### src/rtl/regfile_scoreboard_if.sv
// regfile_scoreboard_if: writeback, load-issue and read-port bundle.
// master drives writes/sets/read addresses; slave is the register file.
interface regfile_scoreboard_if #(
    parameter int BITWIDTH        = 16,
    parameter int REGADDRBITWIDTH = 4,
    parameter int READPORTS       = 2,
    parameter int COUNTWIDTH      = 5
);
    logic                                 Write_En;
    logic [REGADDRBITWIDTH-1:0]           Write_Addr;
    logic [BITWIDTH-1:0]                  Write_Data;
    logic                                 Dirty_Set;
    logic [REGADDRBITWIDTH-1:0]           Dirty_Addr;
    logic                                 Mem_Write_En;
    logic [REGADDRBITWIDTH-1:0]           Mem_Write_Addr;
    logic [BITWIDTH-1:0]                  Mem_Write_Data;
    logic [READPORTS*REGADDRBITWIDTH-1:0] Read_Addr;
    logic [READPORTS*BITWIDTH-1:0]        Read_Data;
    logic [READPORTS-1:0]                 Read_Dirty;
    logic [COUNTWIDTH-1:0]                Dirty_Count;
    logic                                 Dirty_Conflict;
    logic                                 Collision_Error;

    modport master (
        output Write_En, Write_Addr, Write_Data,
        output Dirty_Set, Dirty_Addr,
        output Mem_Write_En, Mem_Write_Addr, Mem_Write_Data,
        output Read_Addr,
        input  Read_Data, Read_Dirty, Dirty_Count,
        input  Dirty_Conflict, Collision_Error
    );

    modport slave (
        input  Write_En, Write_Addr, Write_Data,
        input  Dirty_Set, Dirty_Addr,
        input  Mem_Write_En, Mem_Write_Addr, Mem_Write_Data,
        input  Read_Addr,
        output Read_Data, Read_Dirty, Dirty_Count,
        output Dirty_Conflict, Collision_Error
    );
endinterface

### src/rtl/regfile_scoreboard.sv
// regfile_scoreboard: multi-port register file with per-register dirty scoreboard.
// Ports: clk, async_rst (async, active high), clk_en (global enable), bus (slave).
module regfile_scoreboard #(
    parameter int BITWIDTH        = 16,
    parameter int REGCOUNT        = 16,
    parameter int READPORTS       = 2,
    parameter int REGADDRBITWIDTH = $clog2(REGCOUNT),
    parameter int COUNTWIDTH      = $clog2(REGCOUNT) + 1
) (
    input logic                  clk,
    input logic                  async_rst,
    input logic                  clk_en,
    regfile_scoreboard_if.slave  bus
);
    logic [BITWIDTH-1:0]        regQ [REGCOUNT];
    logic [REGCOUNT-1:0]        dirtyQ;
    logic [COUNTWIDTH-1:0]      countQ;
    logic                       collisionQ;

    logic                       sameSetMem;
    logic                       setEff;
    logic                       clrEff;
    logic                       collide;

    logic [READPORTS*BITWIDTH-1:0] rdData;
    logic [READPORTS-1:0]          rdDirty;
    logic [REGADDRBITWIDTH-1:0]    ra;

    always_comb begin
        sameSetMem = bus.Dirty_Addr == bus.Mem_Write_Addr;
        setEff = bus.Dirty_Set && (bus.Dirty_Addr != '0)
                 && !dirtyQ[bus.Dirty_Addr];
        // A load return to a register that is re-issued in the same
        // cycle leaves it dirty, so it must not decrement the count.
        clrEff = bus.Mem_Write_En && (bus.Mem_Write_Addr != '0)
                 && dirtyQ[bus.Mem_Write_Addr]
                 && !(bus.Dirty_Set && sameSetMem);
        collide = bus.Write_En && bus.Mem_Write_En
                  && (bus.Write_Addr == bus.Mem_Write_Addr)
                  && (bus.Write_Addr != '0);
    end

    assign bus.Dirty_Conflict = clk_en && bus.Dirty_Set
                                && (bus.Dirty_Addr != '0)
                                && dirtyQ[bus.Dirty_Addr]
                                && !(bus.Mem_Write_En && sameSetMem);

    always_ff @(posedge clk or posedge async_rst) begin
        if (async_rst) begin
            for (int i = 0; i < REGCOUNT; i++) begin
                regQ[i] <= '0;
            end
            dirtyQ     <= '0;
            countQ     <= '0;
            collisionQ <= 1'b0;
        end else if (clk_en) begin
            // Entry 0 is never written; it stays at its reset value.
            for (int i = 1; i < REGCOUNT; i++) begin
                if (bus.Mem_Write_En
                    && bus.Mem_Write_Addr == REGADDRBITWIDTH'(i)) begin
                    regQ[i] <= bus.Mem_Write_Data;
                end else if (bus.Write_En
                    && bus.Write_Addr == REGADDRBITWIDTH'(i)) begin
                    regQ[i] <= bus.Write_Data;
                end
                if (bus.Dirty_Set
                    && bus.Dirty_Addr == REGADDRBITWIDTH'(i)) begin
                    dirtyQ[i] <= 1'b1;
                end else if (bus.Mem_Write_En
                    && bus.Mem_Write_Addr == REGADDRBITWIDTH'(i)) begin
                    dirtyQ[i] <= 1'b0;
                end
            end
            countQ <= countQ + COUNTWIDTH'(setEff)
                      - COUNTWIDTH'(clrEff);
            if (collide) begin
                collisionQ <= 1'b1;
            end
        end
    end

    // Read ports: load return bypass outranks ALU bypass, matching
    // the memory-wins write arbitration.
    always_comb begin
        rdData  = '0;
        rdDirty = '0;
        ra      = '0;
        for (int p = 0; p < READPORTS; p++) begin
            ra = bus.Read_Addr[p*REGADDRBITWIDTH +: REGADDRBITWIDTH];
            if (ra == '0) begin
                rdData[p*BITWIDTH +: BITWIDTH] = '0;
                rdDirty[p] = 1'b0;
            end else if (clk_en && bus.Mem_Write_En
                         && bus.Mem_Write_Addr == ra) begin
                rdData[p*BITWIDTH +: BITWIDTH] = bus.Mem_Write_Data;
                rdDirty[p] = 1'b0;
            end else if (clk_en && bus.Write_En
                         && bus.Write_Addr == ra) begin
                rdData[p*BITWIDTH +: BITWIDTH] = bus.Write_Data;
                rdDirty[p] = dirtyQ[ra];
            end else begin
                rdData[p*BITWIDTH +: BITWIDTH] = regQ[ra];
                rdDirty[p] = dirtyQ[ra];
            end
        end
    end

    assign bus.Read_Data       = rdData;
    assign bus.Read_Dirty      = rdDirty;
    assign bus.Dirty_Count     = countQ;
    assign bus.Collision_Error = collisionQ;
endmodule

### src/flat_wrapper.sv
// flat-port wrapper written by rule: the top's interface ports become plain ports
module regfile_scoreboard_flat 
#(
    parameter int BITWIDTH        = 16,
    parameter int REGCOUNT        = 16,
    parameter int READPORTS       = 2,
    parameter int REGADDRBITWIDTH = $clog2(REGCOUNT),
    parameter int COUNTWIDTH      = $clog2(REGCOUNT) + 1
)
  (clk, async_rst, clk_en, bus_Write_En, bus_Write_Addr, bus_Write_Data, bus_Dirty_Set, bus_Dirty_Addr, bus_Mem_Write_En, bus_Mem_Write_Addr, bus_Mem_Write_Data, bus_Read_Addr, bus_Read_Data, bus_Read_Dirty, bus_Dirty_Count, bus_Dirty_Conflict, bus_Collision_Error);
  regfile_scoreboard_if #(.BITWIDTH(BITWIDTH), .REGADDRBITWIDTH(REGADDRBITWIDTH), .READPORTS(READPORTS), .COUNTWIDTH(COUNTWIDTH)) bus_i ();
  input logic clk;
  input logic async_rst;
  input logic clk_en;
  input wire logic [$bits(bus_i.Write_En)-1:0] bus_Write_En;
  input wire logic [$bits(bus_i.Write_Addr)-1:0] bus_Write_Addr;
  input wire logic [$bits(bus_i.Write_Data)-1:0] bus_Write_Data;
  input wire logic [$bits(bus_i.Dirty_Set)-1:0] bus_Dirty_Set;
  input wire logic [$bits(bus_i.Dirty_Addr)-1:0] bus_Dirty_Addr;
  input wire logic [$bits(bus_i.Mem_Write_En)-1:0] bus_Mem_Write_En;
  input wire logic [$bits(bus_i.Mem_Write_Addr)-1:0] bus_Mem_Write_Addr;
  input wire logic [$bits(bus_i.Mem_Write_Data)-1:0] bus_Mem_Write_Data;
  input wire logic [$bits(bus_i.Read_Addr)-1:0] bus_Read_Addr;
  output wire logic [$bits(bus_i.Read_Data)-1:0] bus_Read_Data;
  output wire logic [$bits(bus_i.Read_Dirty)-1:0] bus_Read_Dirty;
  output wire logic [$bits(bus_i.Dirty_Count)-1:0] bus_Dirty_Count;
  output wire logic [$bits(bus_i.Dirty_Conflict)-1:0] bus_Dirty_Conflict;
  output wire logic [$bits(bus_i.Collision_Error)-1:0] bus_Collision_Error;
  assign bus_i.Write_En = bus_Write_En;
  assign bus_i.Write_Addr = bus_Write_Addr;
  assign bus_i.Write_Data = bus_Write_Data;
  assign bus_i.Dirty_Set = bus_Dirty_Set;
  assign bus_i.Dirty_Addr = bus_Dirty_Addr;
  assign bus_i.Mem_Write_En = bus_Mem_Write_En;
  assign bus_i.Mem_Write_Addr = bus_Mem_Write_Addr;
  assign bus_i.Mem_Write_Data = bus_Mem_Write_Data;
  assign bus_i.Read_Addr = bus_Read_Addr;
  assign bus_Read_Data = bus_i.Read_Data;
  assign bus_Read_Dirty = bus_i.Read_Dirty;
  assign bus_Dirty_Count = bus_i.Dirty_Count;
  assign bus_Dirty_Conflict = bus_i.Dirty_Conflict;
  assign bus_Collision_Error = bus_i.Collision_Error;
  regfile_scoreboard #(.BITWIDTH(BITWIDTH), .REGCOUNT(REGCOUNT), .READPORTS(READPORTS), .REGADDRBITWIDTH(REGADDRBITWIDTH), .COUNTWIDTH(COUNTWIDTH)) u_core (.clk(clk), .async_rst(async_rst), .clk_en(clk_en), .bus(bus_i));
endmodule
### config.mk
export PLATFORM = ihp-sg13g2
export DESIGN_NAME = regfile_scoreboard_flat
export DESIGN_NICKNAME = d
export VERILOG_FILES = /design/src/rtl/regfile_scoreboard_if.sv /design/src/rtl/regfile_scoreboard.sv /design/src/flat_wrapper.sv
export SDC_FILE = /design/constraint.sdc
export NUM_CORES = 1
export LEC_CHECK = 0
export BUFFER_PORTS_ARGS = -buffer_cell sg13g2_buf_2
export CORE_MARGIN = 35
export CORE_UTILIZATION = 55
export CTS_CLUSTER_DIAMETER = 80
export DETAILED_ROUTE_END_ITERATION = 10
export PLACE_DENSITY = 0.74
export SETUP_SLACK_MARGIN = 0.3
export SLEW_MARGIN = 15
export SYNTH_ARGS = -nofsm -noshare
export SYNTH_HDL_FRONTEND = slang
export SYNTH_SLANG_ARGS = --single-unit
### constraint.sdc
create_clock -name clk -period 7.5 [get_ports clk]
set_clock_uncertainty 0.15 [all_clocks]
set_input_delay 0.75 -clock clk [delete_from_list [all_inputs] [get_ports clk]]
set_output_delay 0.75 -clock clk [all_outputs]
set_load 0.01 [all_outputs]
# Word-level counts from Yosys, hierarchy flattened
# Cells that the tools add are included.
dict set report classes {
  n_addsub 2
  order_cmp 6
  eq_ne 51
  muxes 84
  bitwise 2
  reduce_logical 134
}
# op count
set op_table {}
lappend op_table {{16-bit two-way mux} 40}
lappend op_table {{16-bit binary-select mux with 4-bit select} 2}
lappend op_table {{4-bit equality test, second input constant} 24}
lappend op_table {{1-bit logical AND} 65}
lappend op_table {{2-bit AND reduction} 31}
lappend op_table {{2-bit nonzero test} 30}
lappend op_table {{4-bit by 3-bit equality test with 1-bit output, second input constant} 12}
lappend op_table {{1-bit two-way mux} 38}
lappend op_table {{4-bit by 2-bit equality test with 1-bit output, second input constant} 6}
lappend op_table {{4-bit equality test} 6}
lappend op_table {{4-bit by 5-bit less-than comparator with 1-bit output, second input constant} 4}
lappend op_table {{1-bit binary-select mux with 4-bit select} 4}
lappend op_table {{4-bit by 1-bit equality test with 1-bit output, second input constant} 3}
lappend op_table {{4-bit nonzero test} 3}
lappend op_table {{5-bit >= comparator, second input constant} 2}
lappend op_table {{4-bit NOT with 5-bit output} 2}
lappend op_table {{4-bit logical NOT} 2}
lappend op_table {{5-bit by 1-bit adder with 5-bit output} 1}
lappend op_table {{5-bit by 1-bit subtractor with 5-bit output} 1}
lappend op_table {{1-bit logical NOT} 3}
dict set report word_totals {
  reg_bits 261
  in_bits 58
  output_inout_bits 41
  word_cells 311
}

# Depth between registers and ports, before layout
# Gate-level depths: netlist of run 1.
dict set report logic_depth {
  word_depth 7
  depth_mapped 11
  mapped_depth_nobuf 7
}

# Worst setup path after synthesis of run 1
# No wires, ideal clock.
dict set report synth_timing {
  path_kind {in2out}
  startpoint {in bus_Read_Addr[4]}
  endpoint {out bus_Read_Data[30]}
  arrival_ps 1711
  required_ps 6600
  setup_slack_ps 4889
  stages 7
  path_buffers 2
  path_cell_list {buf_8 buf_4 mux4_1 mux4_1 mux2_1 mux2_1 nor2b_1}
}
dict set report synth_between {
  elab_chain_len 7
  word_cells_on_any_way 12
  cone_classes {eq/ne: 2; mux: 6; bitwise: 1; reduce/logical: 3}
}
# element line_no
set synth_lines {}
lappend synth_lines {{from (decl)} flat_wrapper.sv:23} ;# input wire logic [$bits(bus_i.Read_Addr)-1:0] bus_Read_Addr;
lappend synth_lines {{4-bit NOT with 5-bit output (implied by the code)} regfile_scoreboard.sv:102} ;# rdData[p*BITWIDTH +: BITWIDTH] = regQ[ra];
lappend synth_lines {{16-bit binary-select mux with 4-bit select} regfile_scoreboard.sv:102}
lappend synth_lines {{16-bit two-way mux (implied by the code) (2 in series)} regfile_scoreboard.sv:102}
lappend synth_lines {{16-bit two-way mux} regfile_scoreboard.sv:97} ;# end else if (clk_en && bus.Write_En
lappend synth_lines {{16-bit two-way mux} regfile_scoreboard.sv:93} ;# end else if (clk_en && bus.Mem_Write_En
lappend synth_lines {{16-bit two-way mux (*)} regfile_scoreboard.sv:90} ;# if (ra == '0) begin
lappend synth_lines {{to (decl)} flat_wrapper.sv:24} ;# output wire logic [$bits(bus_i.Read_Data)-1:0] bus_Read_Data;
# Every way passes the cells marked *; elsewhere a longest branch is shown, timed or not. The select of a mux whose other input is x is not followed.

# Worst setup path after layout of run 1
dict set report layout_timing {
  startpoint {in bus_Read_Addr[4]}
  endpoint {out bus_Read_Data[25]}
}
# The elaborated chain is that of the path after synthesis.

==> results of run 1 <==
flip-flops by register name (all words and copies together), names as in the netlist:
name and flops:
u_core.bus.Collision_Error 1, u_core.bus.Dirty_Count 5, u_core.dirtyQ 15, u_core.regQ 240
power groups by stage:
stage	Sequential [mW]	Combinational (mW)	Clock (mW)
final	2.54	0.866	1.31
after global routing	2.57	0.940	1.35
after CTS	2.53	0.858	1.30
after detailed placement	2.55	0.851	0
after global placement	2.53	0.825	0
after floorplan	2.48	0.707	0
per-stage QoR:
step	util	setup slack, ps	hold slack, ps
3_5_place_dp	0.551	3370	140
2_1_floorplan	-	1980	122
4_1_cts	0.584	3350	147
3_3_place_gp	0.551	3410	132
6_report	0.584	3310	147
5_1_grt	0.584	3210	159
worst paths after layout:
check | depth (start not counted) | startpoint | slack (ps) | to
hold / removal | 2 | u_core.regQ[203]$_DFFE_PP0P_ | 150 | u_core.regQ[203]$_DFFE_PP0P_
min in group asynchronous | 2 | async_rst | 650 | u_core.regQ[164]$_DFFE_PP0P_
setup reg to reg | 7 | u_core.dirtyQ[2]$_DFFE_PP0P_ | 5900 | u_core.bus.Dirty_Count[3]$_DFFE_PP0P_
setup / recovery | 14 | bus_Read_Addr[4] | 3310 | bus_Read_Data[25]
max in group asynchronous | 8 | async_rst | 5030 | u_core.regQ[157]$_DFFE_PP0P_
hold reg to reg | 2 | u_core.regQ[203]$_DFFE_PP0P_ | 150 | u_core.regQ[203]$_DFFE_PP0P_
cell type report:
class,instances,share of cell area
inverters,30,0.00527
repair buffers,430,0.0895
clock buffers,49,0.0550
multi-input cells,1570,0.503
flip-flops and latches,261,0.347
clock inverters,3,0.000443
per-layer routing:
layer	vias up	GRT usage
Metal5	-	0
Metal1	8161	-
Metal3	1011	0.176
Metal2	8340	0.262
Metal4	20	0.00595
layout by cell type, fill, tap and decap left out, types with 40 or more instances in the layout:
cell type,synthesis,final
a21oi_1,337,337
buf_1,84,332
buf_16,6,40
buf_2,104,98
dfrbpq_1,261,261
mux2_1,73,73
mux4_1,130,130
nand2_1,242,242
nor2_1,102,102
nor2b_1,230,230
o21ai_1,236,236
worst min-delay path: stages, from the launching register on:
cell      delay (ps)
dfrbpq_1         180
nand2_1           40
o21ai_1           40
cell families (layout without fill, tap and decap cells):
group                     count (synthesis)  count (layout)  share of synthesized area
DFF                                     261             261                      0.363
AOI/OAI and AO/OA                       617             617                      0.164
buffers and inverters                   336             512                      0.111
muxes                                   206             206                      0.180
and+or+nand+nor                         719             719                      0.171
xor gates and xnor gates                 28              28                     0.0115
==> results.py, run 1 <==
metrics = {
    "status": {
        "status": "complete, no violations",
    },
    "timing": {
        "drv_fanout": 0,
        "finalCritPeriodShare": 0.559,
        "drv_slew": 0,
        "worst_pin_slew_ps": 1020,
        "rsz0062_at_grt": "false",
        "clock.fmax_mhz": 239,
        "tns_ps": 0,
        "max_slew_margin": 0.592,
        "final-hold-violation-count": 0,
        "finalCriticalPeriod_ps": 4190,
        "setup_viol": 0,
    },
    "yosys": {
        "synthFlopType": "dfrbpq_1",
        "yosysSeqAreaShare": 0.363,
        "synth_nets": 2225,
        "synth_most_common_cell": "a21oi_1",
        "ys_ff_latch": 261,
        "synthCells": 2167,
        "synth_top_cell_by_area": "dfrbpq_1",
        "avgSynthCellArea_um2": 16.2,
        "ys_types": 40,
        "synth_warnings": 1,
        "synthTopCellsByArea": "dfrbpq_1 36%, mux4_1 14%, a21oi_1 8.7%, o21ai_1 6.1%, nor2b_1 5.9%",
        "yosys-top-cells-count": "337 x a21oi_1, 261 x dfrbpq_1, 242 x nand2_1, 236 x o21ai_1, 230 x nor2b_1",
        "synth_top_cell_area_share": 0.363,
        "syn-cell-area_mm2": 0.0352,
    },
    "power_and_ir_drop": {
        "p_int_mw": 3.64,
        "vdd_drop_max_mv": 2.93,
        "total_power_mw": 4.72,
        "powerDensity_mw_per_mm2": 128,
        "switchingPower_mw": 1.08,
        "seqPwrFrac": 0.539,
        "clkPwrFrac": 0.277,
        "sw_frac_of_total": 0.228,
        "p_leak_nw": 1880,
        "comb_power_share": 0.184,
    },
    "clock_tree": {
        "clock_sinks": 261,
        "clockRootBuffer": "buf_8",
        "ctsHoldBuffers": 0,
        "path_clk_slew_ps": 30,
        "cts_htree_levels": 3,
        "clk_latency_ps": 310,
        "clockBufferDepth": 3,
        "cts_setup_buffers": 0,
        "cts_tree": "done",
        "post_cts_resized": 0,
        "numCtsBuffers": 42,
    },
    "floorplan": {
        "core_area_mm2": 0.0631,
        "taps": 0,
        "num_rows": 66,
        "die_x_um": 323,
        "dieHeight_um": 323,
        "start_util": 0.558,
        "die_area_mm2": 0.104,
        "io_pins": 99,
    },
    "critical_path": {
        "slowest_stage": "buf_1",
        "critPathCaptureType": "output port",
        "path_cells": "buf_2 -> buf_1 -> buf_1 -> buf_1 -> buf_1 -> buf_1 -> mux2_1 -> a221oi_1 -> nor3_1 -> a21oi_1 -> a21oi_1 -> o21ai_1 -> nor2_1 -> buf_2",
        "cp_top_family": "buffers and inverters",
        "cpPeakStageDelay_ps": 350,
        "critical_path_required_ps": 6600,
        "cp-start-kind": "primary input",
        "worst_path_most_repeated_cell": "buf_1",
        "arrival_ps": 3290,
        "crit_fanout": 8,
        "worst-setup-path-type": "in2out",
        "path_buf_inv": 7,
    },
    "route": {
        "vias": 17500,
        "ant_nets": 0,
        "drt-initial-drc-count": 1490,
        "vias_per_cell": 7.48,
        "route.metal3.wl_um": 40400,
        "post_drt_wl_per_cell_um": 38.3,
        "highest_layer": "Metal5",
        "wl_metal4_um": 7290,
        "wl_um": 89800,
        "first_pass_iters": 5,
        "drc": 0,
        "metal2_length_um": 41900,
    },
    "flow_run": {
        "cap_viol_max_count": 0,
    },
    "global_route": {
        "grt_max_degree": 9,
        "grt_use_total": 0.109,
        "grt_pass1_wl_um": 131000,
        "first_global_vias": 16500,
        "antenna_found_initial": 0,
        "overflow": 0,
    },
    "placed_design": {
        "dp.cells": 2291,
        "placed_cell_area_mm2": 0.0348,
        "dp_hpwl_um": 68900,
        "io_buffers": 98,
        "place.gp.congestion": 0.515,
    },
    "layout": {
        "layout-drive-gt1-share": 0.0726,
        "final_area_mm2": 0.0368,
        "seq_area_mm2": 0.0128,
        "finalNonFillerCells": 2343,
        "areaGrowthSynthToFinish_pct": 4.62,
        "fillers": 3312,
        "multi_input_area_mm2": 0.0185,
        "antennaDiodeCount": 0,
        "final_net_count": 2393,
    },
    "hold_path": {
        "hold_class": "reg2reg",
    },
}
Power figures use the tool's default switching activity.
==> inputs of run 2 (changes only) <==
--- a/config.mk
+++ b/config.mk
@@ -10,7 +10,7 @@
 export CORE_UTILIZATION = 55
 export CTS_CLUSTER_DIAMETER = 80
 export DETAILED_ROUTE_END_ITERATION = 10
-export PLACE_DENSITY = 0.74
+export PLACE_DENSITY = 0.77
 export SETUP_SLACK_MARGIN = 0.3
 export SLEW_MARGIN = 15
 export SYNTH_ARGS = -nofsm -noshare
==> constraint.sdc (replaced) <==
create_clock -name clk -period 3.8 [get_ports clk]
set_clock_uncertainty 0.15 [all_clocks]
set_input_delay 0.38 -clock clk [delete_from_list [all_inputs] [get_ports clk]]
set_output_delay 0.38 -clock clk [all_outputs]
set_load 0.01 [all_outputs]
==> run 2 against run 1 <==
Effect of this change:
- critical endpoint is now bus_Read_Data[8]
- core utilization grew 0.14 points
- sequential cell count stayed put
- worst setup slack got worse by 2500 ps
- critical path depth down 5
- first-iteration DRC count increased by 2.8%
- largest cell class unchanged
- die area did not move
- register-to-register slack worse by 3700 ps
- sequential share of layout area is 0.080 points lower
- sequential power grew 98%
- final area up 0.23%
- routed wire length increased by 0.91%
- via count rose by 0.72%
==> results.py, run 2 (synthesized netlist as in run 1, its figures left out) <==
metrics = {
    "status": {
        "status": "complete, no violations",
    },
    "route": {
        "route.metal3.wl_um": 41100,
        "metal2_length_um": 41300,
        "ant_nets": 0,
        "drc": 0,
        "first_pass_iters": 5,
        "post_drt_wl_per_cell_um": 38.5,
        "wl_um": 90600,
        "vias_per_cell": 7.51,
        "vias": 17700,
        "drt-initial-drc-count": 1531,
        "wl_metal4_um": 7550,
    },
    "timing": {
        "setup_viol": 0,
        "tns_ps": 0,
        "worst_pin_slew_ps": 905,
        "max_slew_margin": 0.639,
        "drv_fanout": 0,
        "finalCritPeriodShare": 0.776,
        "rsz0062_at_grt": "false",
        "clock.fmax_mhz": 339,
        "drv_slew": 0,
        "final-hold-violation-count": 0,
        "finalCriticalPeriod_ps": 2950,
    },
    "power_and_ir_drop": {
        "powerDensity_mw_per_mm2": 253,
        "total_power_mw": 9.34,
        "p_leak_nw": 1890,
        "vdd_drop_max_mv": 5.39,
    },
    "clock_tree": {
        "clk_latency_ps": 310,
        "clock_sinks": 261,
        "cts_setup_buffers": 0,
        "post_cts_resized": 0,
        "path_clk_slew_ps": 30,
        "numCtsBuffers": 42,
        "ctsHoldBuffers": 0,
        "cts_tree": "done",
        "clockRootBuffer": "buf_8",
        "clockBufferDepth": 3,
        "cts_htree_levels": 3,
    },
    "layout": {
        "final_common_cell": "a21oi_1",
        "fillers": 3204,
        "final_cell_mix": "337 x a21oi_1, 335 x buf_1, 261 x dfrbpq_1, 242 x nand2_1, 236 x o21ai_1",
        "final_net_count": 2402,
        "largest_reg_flops": 240,
        "areaGrowthSynthToFinish_pct": 4.86,
        "layout-drive-gt1-share": 0.0757,
        "antennaDiodeCount": 0,
        "final_util": 0.585,
        "top_register": "u_core.regQ",
    },
    "global_route": {
        "grt_pass1_wl_um": 132000,
        "use_metal2": 0.262,
        "use_metal3": 0.179,
        "gr-max-usage-layer": "Metal2",
        "grt_use_total": 0.110,
        "antenna_found_initial": 0,
        "first_global_vias": 16600,
        "metal4_usage": 0.00656,
        "overflow": 0,
        "grt_max_degree": 9,
    },
    "floorplan": {
        "die_area_mm2": 0.104,
        "core_area_mm2": 0.0631,
        "start_util": 0.558,
        "die_x_um": 323,
        "io_pins": 99,
        "num_rows": 66,
        "taps": 0,
        "dieHeight_um": 323,
    },
    "placed_design": {
        "place.gp.congestion": 0.538,
        "io_buffers": 98,
        "dp_hpwl_um": 69700,
    },
    "critical_path": {
        "path_buf_inv": 5,
        "worst-setup-path-type": "in2out",
        "cpPeakStageDelay_ps": 490,
        "cp_top_family": "buffers and inverters",
        "slowest_stage": "buf_1",
        "critPathCaptureType": "output port",
        "cp-start-kind": "primary input",
        "worst_path_most_repeated_cell": "buf_1",
        "crit_fanout": 8,
        "arrival_ps": 2420,
        "path_cells": "buf_2 -> buf_1 -> buf_1 -> buf_1 -> mux4_1 -> mux2_1 -> nand2b_1 -> a21oi_1 -> buf_2",
        "critical_path_required_ps": 3270,
    },
    "flow_run": {
        "cap_viol_max_count": 0,
    },
    "hold_path": {
        "hold_class": "reg2reg",
    },
}
## run 2: cell count changes in the layout (fill, tap and decap cells not counted)
cell / before / now
inv_2: 0 / 1
buf_8: 9 / 10
buf_2: 98 / 104
inv_1: 30 / 26
buf_1: 332 / 335
## run 2: through the flow
stage / std cells / hold slack, ps / setup slack (ps) / cell area, µm²
floorplan: 2167 / 122 / 832 / 35200
global placement: 2300 / 134 / 906 / 34900
detailed placement: 2300 / 138 / 860 / 34900
CTS: 2350 / 146 / 857 / 36900
global route: 2350 / 152 / 789 / 36900
finish: 2350 / 146 / 849 / 36900
## run 2: layout make-up
class / instances / area, µm² / share of cell area
inverter: 30 / 196 / 0.00531
multi-input combinational: 1570 / 18500 / 0.501
sequential: 261 / 12800 / 0.346
clock buffer: 50 / 2050 / 0.0555
timing repair buffer: 439 / 3370 / 0.0914
## run 2: worst paths after layout
check,start,to,slack (ps),cells after the start
max,bus_Read_Addr[2],bus_Read_Data[8],850,9
min,u_core.regQ[157]$_DFFE_PP0P_,u_core.regQ[157]$_DFFE_PP0P_,150,2
max reg2reg,u_core.dirtyQ[7]$_DFFE_PP0P_,u_core.bus.Dirty_Count[3]$_DFFE_PP0P_,2200,6
min reg2reg,u_core.regQ[157]$_DFFE_PP0P_,u_core.regQ[157]$_DFFE_PP0P_,150,2
max in group asynchronous,async_rst,u_core.regQ[77]$_DFFE_PP0P_,2160,6
min in group asynchronous,async_rst,u_core.regQ[164]$_DFFE_PP0P_,210,2
## run 2: layer usage
layer / up-vias / part of all wire
Metal3: 1040 / 0.45
Metal5: - / 0.0063
Metal2: 8404 / 0.46
Metal1: 8182 / -
Metal4: 33 / 0.083
## run 2: power by group
group	switching (mW)	total (mW)	internal (mW)
clock network	0.889	2.61	1.72
registers	0.417	5.02	4.60
logic	0.835	1.71	0.878
## run 2: worst register-to-register path: cells and delay by family (launching register included)
family | cells | stage delay [ps]
simple gates | 2 | 440
mux | 2 | 430
flops | 1 | 250
xor+xnor | 1 | 120
compound gates | 1 | 80
==> inputs of run 3 (changes only) <==
==> constraint.sdc (replaced) <==
create_clock -name clk -period 2.7 [get_ports clk]
set_clock_uncertainty 0.15 [all_clocks]
set_input_delay 0.27 -clock clk [delete_from_list [all_inputs] [get_ports clk]]
set_output_delay 0.27 -clock clk [all_outputs]
set_load 0.01 [all_outputs]
==> run 3 against run 2 <==
Effect of this change:
- via count up 1.0%
- first-iteration DRC count down 12%
- highest routed layer unchanged
- die area unchanged
- global-route usage is 0.053 points higher
- sequential power grew 41%
- worst setup slack got worse by 480 ps
- combinational power grew 43%
==> results.py, run 3 (synthesized netlist as in run 1, its figures left out) <==
metrics = {
    "floorplan": {
        "taps": 0,
        "die_area_mm2": 0.104,
        "io_pins": 99,
        "core_area_mm2": 0.0631,
        "dieHeight_um": 323,
        "num_rows": 66,
        "die_x_um": 323,
        "start_util": 0.558,
    },
    "layout": {
        "final_common_cell": "buf_1",
        "final_net_count": 2447,
        "layout-drive-gt1-share": 0.0893,
        "areaGrowthSynthToFinish_pct": 6.26,
        "top_register": "u_core.regQ",
        "final_cell_mix": "345 x buf_1, 337 x a21oi_1, 261 x dfrbpq_1, 242 x nand2_1, 236 x o21ai_1",
        "antennaDiodeCount": 0,
        "final_util": 0.593,
        "finalNonFillerCells": 2396,
        "largest_reg_flops": 240,
    },
    "clock_tree": {
        "ctsHoldBuffers": 0,
        "clock_sinks": 261,
        "clockRootBuffer": "buf_8",
        "cts_htree_levels": 3,
        "numCtsBuffers": 42,
        "clk_latency_ps": 320,
        "cts_tree": "done",
        "path_clk_slew_ps": 30,
        "clockBufferDepth": 3,
    },
    "critical_path": {
        "critPathCaptureType": "output port",
        "reg2reg_slack_ps": 1060,
        "slowest_stage": "buf_1",
        "arrival_ps": 1910,
        "ff2ff_path_depth": 7,
        "cp-start-kind": "primary input",
        "r2r_start": "u_core.dirtyQ[2]$_DFFE_PP0P_",
        "rr_endpoint": "u_core.bus.Dirty_Count[3]$_DFFE_PP0P_",
        "crit_fanout": 8,
        "cpPeakStageDelay_ps": 290,
        "path_cells": "buf_2 -> buf_1 -> buf_1 -> mux4_1 -> mux2_1 -> a21oi_1 -> a21oi_1 -> o21ai_1 -> nor2_1 -> buf_2",
        "critical_path_required_ps": 2280,
        "worst-setup-path-type": "in2out",
    },
    "timing": {
        "finalCriticalPeriod_ps": 2330,
        "drv_slew": 0,
        "worst_pin_slew_ps": 886,
        "rsz0062_at_grt": "false",
        "finalCritPeriodShare": 0.864,
        "max_slew_margin": 0.647,
        "clock.fmax_mhz": 429,
        "tns_ps": 0,
        "worst_slack_ps": 368,
        "fin_hold_ws_ps": 45.9,
        "setup_viol": 0,
        "final-hold-violation-count": 0,
        "drv_fanout": 0,
    },
    "hold_path": {
        "hold_class": "in2reg",
        "min_to": "u_core.regQ[159]$_DFFE_PP0P_",
        "hold_depth": 3,
        "hold_path.startpoint": "bus_Mem_Write_Data[15]",
    },
    "global_route": {
        "antenna_found_initial": 0,
        "first_global_vias": 16900,
        "grt_pass1_wl_um": 133000,
        "grt_max_degree": 9,
        "grt_use_total": 0.111,
        "overflow": 0,
    },
    "route": {
        "wl_metal4_um": 8520,
        "post_drt_wl_per_cell_um": 37.9,
        "ant_nets": 0,
        "highest_layer": "Metal5",
        "drt-initial-drc-count": 1354,
        "metal2_length_um": 41800,
        "drc": 0,
        "vias_per_cell": 7.44,
        "vias": 17800,
        "route.metal3.wl_um": 39900,
        "wl_um": 90700,
        "first_pass_iters": 5,
    },
    "placed_design": {
        "dp_hpwl_um": 70100,
        "place.gp.congestion": 0.526,
        "io_buffers": 98,
        "dp.cells": 2343,
        "dp_slack_ps": 301,
    },
    "power_and_ir_drop": {
        "vdd_drop_max_mv": 5.14,
        "p_leak_nw": 1850,
        "powerDensity_mw_per_mm2": 352,
    },
    "status": {
        "status": "complete, no violations",
    },
    "flow_run": {
        "cap_viol_max_count": 0,
    },
}
run 3: layout make-up:
type,instances,area [µm²]
Timing Repair Buffer,484,3860
Clock buffer,49,2030
Clock inverter,2,12.7
Multi-Input combinational cell,1570,18500
Fill cell,3264,25700
Sequential cell,261,12800
Inverter,30,200
run 3: worst max-delay path: cells and delay by family:
| family | cells | cell delay (ps) |
|---|---|---|
| buf+inv | 4 | 770 |
| mux | 2 | 410 |
| compound gates | 3 | 380 |
| simple gates | 1 | 80 |
run 3: repair_timing:
action	CTS	global route
setup buffers	0	2
pin swaps	0	1
resized for setup	1	3
setup endpoints to repair	1	5
cloned	0	0
run 3: worst max-delay path by stage:
stage	startpoint	endpoint	slack, ps
after detailed placement	bus_Mem_Write_En	u_core.regQ[121]$_DFFE_PP0P_	300
after global placement	bus_Mem_Write_En	u_core.regQ[121]$_DFFE_PP0P_	330
after global routing	bus_Read_Addr[0]	bus_Read_Data[14]	310
after floorplan	async_rst	u_core.bus.Collision_Error$_DFFE_PP0P_	930
after CTS	bus_Read_Addr[2]	bus_Read_Data[11]	330
final	bus_Read_Addr[5]	bus_Read_Data[29]	370
run 3: stage by stage:
step / power (mW) / instance area (µm²)
2_1_floorplan: 8.79 / 35200
5_1_grt: 13.5 / 37400
3_5_place_dp: 9.47 / 35300
6_report: 13.2 / 37400
3_3_place_gp: 9.34 / 35300
4_1_cts: 13.1 / 37400
run 3: report_power, final:
group | internal [mW] | total [mW] | switching (mW)
clock network | 2.39 | 3.65 | 1.26
registers | 6.48 | 7.07 | 0.587
logic | 1.25 | 2.44 | 1.19
run 3: layer usage:
layer | vias to the layer above | track usage
Metal5 | - | 0.000626
Metal4 | 39 | 0.0147
Metal3 | 1041 | 0.175
Metal2 | 8470 | 0.263
Metal1 | 8286 | -
